## config.mk

```make
export PLATFORM = asap7
export DESIGN_NAME = conv_encoder_param_flat
export DESIGN_NICKNAME = d
export VERILOG_FILES = /design/src/rtl/conv_encoder_param_if.sv /design/src/rtl/conv_encoder_param.sv /design/src/flat_wrapper.sv
export SDC_FILE = /design/constraint.sdc
export NUM_CORES = 1
export LEC_CHECK = 0
export BUFFER_PORTS_ARGS = -buffer_cell BUFx2_ASAP7_75t_R
export CAP_MARGIN = 20
export CORE_MARGIN = 1
export CORE_UTILIZATION = 25
export CORNER = TC
export DETAILED_ROUTE_END_ITERATION = 6
export HOLD_SLACK_MARGIN = 12.0
export PLACE_DENSITY_LB_ADDON = 0.3
export SYNTH_ARGS = -nofsm -noshare
export SYNTH_HDL_FRONTEND = slang
export SYNTH_SLANG_ARGS = --single-unit
export TNS_END_PERCENT = 1
```

## constraint.sdc

```tcl
# times in ps, capacitances in fF
create_clock -name clk -period 250 [get_ports clk]
set_input_delay 62.5 -clock clk [delete_from_list [all_inputs] [get_ports clk]]
set_output_delay 62.5 -clock clk [all_outputs]
set_load 2 [all_outputs]
```

## src/rtl/conv_encoder_param_if.sv

```systemverilog
// Valid/ready stream bundle for conv_encoder_param: data words in, coded words out.
// The slave modport is the encoder side; the master modport is the producer/consumer side.
interface conv_encoder_param_if #(
  parameter int DATA_W = 8,
  parameter int N      = 2
);
  logic                  in_valid;
  logic                  in_ready;
  logic [DATA_W-1:0]     in_data;
  logic                  in_last;
  logic                  tail_en;
  logic                  out_valid;
  logic                  out_ready;
  logic [N*DATA_W-1:0]   out_data;
  logic                  out_last;

  modport slave (
    input  in_valid, in_data, in_last, tail_en, out_ready,
    output in_ready, out_valid, out_data, out_last
  );

  modport master (
    output in_valid, in_data, in_last, tail_en, out_ready,
    input  in_ready, out_valid, out_data, out_last
  );
endinterface

```

## src/rtl/conv_encoder_param.sv

```systemverilog
// Rate-1/N feed-forward convolutional encoder: one word in, encoded MSB first one bit per
// cycle, one N*DATA_W coded word out, optional zero-tail termination at end of frame.
module conv_encoder_param #(
  parameter int               DATA_W = 8,
  parameter int               K      = 8,
  parameter int               N      = 2,
  parameter logic [N*K-1:0]   G      = {8'b11110001, 8'b10110111}
) (
  input  logic                 clk,
  input  logic                 reset_n,
  conv_encoder_param_if.slave  bus
);

  localparam int OW    = N * DATA_W;
  localparam int CNT_W = (DATA_W > 1) ? $clog2(DATA_W) : 1;
  localparam logic [CNT_W-1:0] LAST_CNT = CNT_W'(DATA_W - 1);

  generate
    if (K < 2 || N < 1 || (K - 1) > DATA_W) begin : g_bad_params
      $error("conv_encoder_param: need K >= 2, N >= 1 and K-1 <= DATA_W");
    end
  endgenerate

  typedef enum logic [1:0] {IDLE, ENC, OUT} state_t;

  state_t            r_state;
  state_t            w_next;
  logic [DATA_W-1:0] r_data;
  logic [K-2:0]      r_sr;
  logic [CNT_W-1:0]  r_cnt;
  logic [OW-1:0]     r_out;
  logic              r_last;
  logic              r_tail_en;
  logic              r_is_tail;

  logic [K-1:0]      w_win;
  logic [N-1:0]      w_sym;
  logic              w_out_last;
  logic              w_start_tail;

  // Window: current bit on top, most recent past bit just below it.
  assign w_win        = {r_data[DATA_W-1], r_sr};
  assign w_out_last   = r_is_tail | (r_last & ~r_tail_en);
  assign w_start_tail = r_last & r_tail_en & ~r_is_tail;

  always_comb begin
    for (int i = 0; i < N; i++) begin
      w_sym[i] = ^(G[i*K +: K] & w_win);
    end
  end

  // NOTE: sequential state uses non-blocking assignments so every register samples pre-edge values.
  always_ff @(posedge clk or negedge reset_n) begin
    if (!reset_n) r_state <= IDLE;
    else          r_state <= w_next;
  end

  // NOTE: default assignment first, so no path through the case leaves w_next unassigned (no latch).
  always_comb begin
    w_next = r_state;
    case (r_state)
      IDLE:    if (bus.in_valid)        w_next = ENC;
      ENC:     if (r_cnt == LAST_CNT)   w_next = OUT;
      OUT:     if (bus.out_ready)       w_next = w_start_tail ? ENC : IDLE;
      default:                          w_next = IDLE;
    endcase
  end

  always_comb begin
    bus.in_ready  = 1'b0;
    bus.out_valid = 1'b0;
    case (r_state)
      IDLE:    bus.in_ready  = 1'b1;
      OUT:     bus.out_valid = 1'b1;
      default: ;
    endcase
    bus.out_data = r_out;
    bus.out_last = (r_state == OUT) & w_out_last;
  end

  // Symbols shift in from the bottom, so after DATA_W steps the first bit's symbol sits on top.
  always_ff @(posedge clk or negedge reset_n) begin
    if (!reset_n) begin
      r_data    <= '0;
      r_sr      <= '0;
      r_cnt     <= '0;
      r_out     <= '0;
      r_last    <= 1'b0;
      r_tail_en <= 1'b0;
      r_is_tail <= 1'b0;
    end else begin
      case (r_state)
        IDLE: begin
          if (bus.in_valid) begin
            r_data    <= bus.in_data;
            r_last    <= bus.in_last;
            r_tail_en <= bus.tail_en;
            r_is_tail <= 1'b0;
            r_cnt     <= '0;
          end
        end
        ENC: begin
          r_data <= r_data << 1;
          r_sr   <= w_win[K-1:1];
          r_out  <= (r_out << N) | OW'(w_sym);
          r_cnt  <= r_cnt + 1'b1;
        end
        OUT: begin
          if (bus.out_ready) begin
            if (w_start_tail) begin
              r_data    <= '0;
              r_is_tail <= 1'b1;
              r_cnt     <= '0;
            end else if (w_out_last) begin
              // Frame ends here: truncated frames drop their history.
              r_sr <= '0;
            end
          end
        end
        default: ;
      endcase
    end
  end

endmodule

```

## src/flat_wrapper.sv

```systemverilog
// flat-port wrapper written by rule: the top's interface ports become plain ports
module conv_encoder_param_flat 
#(
  parameter int               DATA_W = 8,
  parameter int               K      = 8,
  parameter int               N      = 2,
  parameter logic [N*K-1:0]   G      = {8'b11110001, 8'b10110111}
)
  (clk, reset_n, bus_in_valid, bus_in_data, bus_in_last, bus_tail_en, bus_out_ready, bus_in_ready, bus_out_valid, bus_out_data, bus_out_last);
  conv_encoder_param_if #(.DATA_W(DATA_W), .N(N)) bus_i ();
  input  logic clk;
  input  logic reset_n;
  input wire logic [$bits(bus_i.in_valid)-1:0] bus_in_valid;
  input wire logic [$bits(bus_i.in_data)-1:0] bus_in_data;
  input wire logic [$bits(bus_i.in_last)-1:0] bus_in_last;
  input wire logic [$bits(bus_i.tail_en)-1:0] bus_tail_en;
  input wire logic [$bits(bus_i.out_ready)-1:0] bus_out_ready;
  output wire logic [$bits(bus_i.in_ready)-1:0] bus_in_ready;
  output wire logic [$bits(bus_i.out_valid)-1:0] bus_out_valid;
  output wire logic [$bits(bus_i.out_data)-1:0] bus_out_data;
  output wire logic [$bits(bus_i.out_last)-1:0] bus_out_last;
  assign bus_i.in_valid = bus_in_valid;
  assign bus_i.in_data = bus_in_data;
  assign bus_i.in_last = bus_in_last;
  assign bus_i.tail_en = bus_tail_en;
  assign bus_i.out_ready = bus_out_ready;
  assign bus_in_ready = bus_i.in_ready;
  assign bus_out_valid = bus_i.out_valid;
  assign bus_out_data = bus_i.out_data;
  assign bus_out_last = bus_i.out_last;
  conv_encoder_param #(.DATA_W(DATA_W), .K(K), .N(N), .G(G)) u_core (.clk(clk), .reset_n(reset_n), .bus(bus_i));
endmodule
```

==> results.md <==
* DR vias at 1929
* # nets final at around 280
* Ant diodes at 0
* Via density at 5.61
* Max_slew headroom at a little under half
* Worst reg2reg path depth at 5
* Initial Utilization at about 26%
* Setup CP Type: reg2out
* Num Clock Sinks at 39
* Worst Path Arrival at approximately 200 ps
* Avg Cell Area, Syn at between 0.15 and 0.2 µm²
* Yosys top cell area share at around 52%
* Final setup margin at -13.6 ps
* Hold WS at about 24 ps
* M3 routed WL at 271 µm
* Wl on M2 at roughly 230 µm
* 1st-iter DRT viols at between 70 and 80
* Reg2Reg Setup Slack at 4 ps
* Leakage power at 25.5 nW
* Worst Tran Pin Value at roughly 170 ps
* GRT Util Overall at ~4.3%
* Post-synthesis sequential area ratio at 51.5%
* Final Hold Viols at 0
* Row cnt at 39
* Fmax at ~3800 MHz
* Largest cells by area after synthesis: DFFASRHQNx1, OA21x2, OR3x1
* Slowest CP cell: DFFASRHQNx1
* First-pass GRT wire length at a little under 900 µm
* Hold-critical path depth at 2
* Placement Cell Area at 34.6 µm²
* Crit-path max cell delay at 71 ps
* Clock Latency Late Sink at ~56 ps
* Routed WL at roughly 560 µm
* Hold Path End: u_core.r_tail_en
* GRT Residual Overflow at 0
* Period utilization at 105%
* Die height at ~13 µm
* Final setup TNS at -25.4 ps
* Worst-path clk slew at between 20 and 25 ps
* DRC Markers at 0
* YS warnings at 1
* H-tree depth at 2
* Final setup viols at 3
* Skew final at about 3.5 ps
* Worst hold path type: in2reg
* Max Cap Viol at 0
* DRT Pass-1 Iters at 4
* Die area at roughly 160 µm²
* Most frequent CP cell: AND2x4
* Share of layout cells above drive strength 1 at between 40% and 50%
* Commonest non-fill, non-tap cells in the layout: DFFASRHQNx1, TIEHIx1, BUFx2, INVx1, OA21x2
* PwrDens at roughly 28000 nW/µm²
* Largest area contributor in the netlist: DFFASRHQNx1
* Clock buffer count from CTS at 5
* Startpoint Class: register
* Die W at about 13 µm
* VDD IR max at around 6900 µV
* DR WL M4 at roughly 34 µm
* CTS max path bufs at 2
* Top routing layer used: M5
* CTS tree: done
* Drt wl/cell at between 1.5 and 2 µm
* Core Region at between 100 and 150 µm²
* Vias in the first global route at about 1800
* Fill cell count at 549
* RSZ-0062 raised after global routing: yes
* Status: finished with violations
* CP Data Required Time at 188 ps
* Yosys reg bits at 39
* Failing checks: negative setup slack
* RR Startpoint: u_core.r_state[1]
* Post-route cell area at roughly 37 µm²
* Max Slew Vio Count at 0
* Post-synthesis cell count at around 180
* Buffers on Ports at 32
* Syn-to-layout area delta at 28.7%
* Synth unique cells at 28
* Top-Level Pins at 33
* HPWL Detailed at between 300 and 400 µm
* Antenna viol nets, final at 0
* HP Start: bus_tail_en
* Post-Syn Area at roughly 29 µm²
* Post-route minimum period at 264 ps
* Root Buffer: BUFx4
* Max FO, Critical Path at 3
* Largest net degree at the start of global routing at 40
* Crit end category: primary output
* Placer Congestion at around 0.52
* FF-to-FF End: u_core.r_cnt[1]
* Critical Path, Cell by Cell: INVx2 -> AND2x4 -> AND2x4 -> BUFx6f
[synthesized netlist by cell type, drive strengths merged]
| master | instances |
|---|---|
| AO32 | 1 |
| TIEHI | 1 |
| DFFASRHQN | 39 |
| XOR2 | 1 |
| AND3 | 4 |
| OA31 | 1 |
| AND4 | 7 |
| OR3 | 15 |
| AOI21 | 1 |
| OA21 | 19 |
| OA22 | 2 |
| OAI22 | 8 |
| AND2 | 10 |
| AO21 | 10 |
| AO211 | 1 |
| AO221 | 7 |
| AO31 | 1 |
| BUF | 10 |
| NAND2 | 2 |
| XNOR2 | 5 |
| NOR2 | 3 |
| INV | 31 |
[how the worst max path moves through the flow]
stage               depth (start not counted)         startpoint  slack (ps)               to
CTS                                         4  u_core.r_state[1]         -14     bus_out_last
global placement                            4  u_core.r_state[1]          19   u_core.r_sr[3]
detailed placement                          4  u_core.r_state[1]          16   u_core.r_sr[0]
finish                                      4  u_core.r_state[1]         -14     bus_out_last
global route                                4  u_core.r_state[1]         -19     bus_out_last
floorplan                                   6  u_core.r_state[0]          26  u_core.r_cnt[1]
[through the flow]
step | setup slack [ps] | utilization (%) | total power, mW | instances
after global placement | 18.8 | 30.9 | 0.872 | 325
final | -13.6 | 33.0 | 1.02 | 344
after CTS | -14.0 | 32.7 | 1.02 | 342
after detailed placement | 15.7 | 30.9 | 0.876 | 325
after floorplan | 26.3 | - | 0.794 | 217
after global routing | -18.5 | 33.0 | 1.06 | 344
[report_power, final]
group / internal, mW / leakage, nW / total, mW / switching (mW)
Clock: 0.0571 / 1.11 / 0.123 / 0.0657
Combinational: 0.305 / 17.5 / 0.560 / 0.255
Sequential: 0.295 / 6.90 / 0.339 / 0.0444
[metal layers]
| layer | vias up | GRT usage, % |
|---|---|---|
| M1 | 740 | - |
| M2 | 1093 | 9.52 |
| M3 | 71 | 8.41 |
| M4 | 25 | 1.71 |
| M5 | 0 | 1.29 |
| M6 | 0 | 0 |
| M7 | - | 0 |
[flip-flops by register name, indices dropped and copies added (netlist names)]
name,count
u_core.r_state,2
u_core.r_cnt,3
u_core.r_last,1
u_core.bus.out_data,16
u_core.r_sr,7
u_core.r_tail_en,1
u_core.r_data,8
u_core.r_is_tail,1
[worst max-delay path, delay by kind of cell (launching register included)]
family / cells / cell delay, ps
buf+inv: 2 / 31
flops: 1 / 71
simple gates: 2 / 42
[cell families after synthesis]
logic type	Yosys count	share of synthesized area [%]
compound gates	51	22.1
xor+xnor	6	3.35
buf+inv	41	9.10
flops	39	51.5
other cells	1	0.152
simple gates	41	13.8
[cell type report]
| type | instances | area, µm² | share of cell area (%) |
|---|---|---|---|
| Clock buffer | 6 | 0.714 | 1.93 |
| Clock inverter | 2 | 0.175 | 0.474 |
| Inverter | 31 | 1.47 | 3.99 |
| Multi-Input combinational cell | 98 | 11.4 | 31.0 |
| Sequential cell | 39 | 14.8 | 40.0 |
| Tap cell | 78 | 2.27 | 6.16 |
| Tie cell | 39 | 1.71 | 4.62 |
| Timing Repair Buffer | 51 | 4.37 | 11.8 |
[timing repair]
item,4_1_cts,5_1_grt
endpoints found under the setup margin,3,21
resized for setup,8,2
cloned,0,0
setup buffers,9,2
hold buffers,0,0
pin swaps,1,0
hold endpoints to repair,0,0
Note: power is estimated with default switching activity, not from simulation.
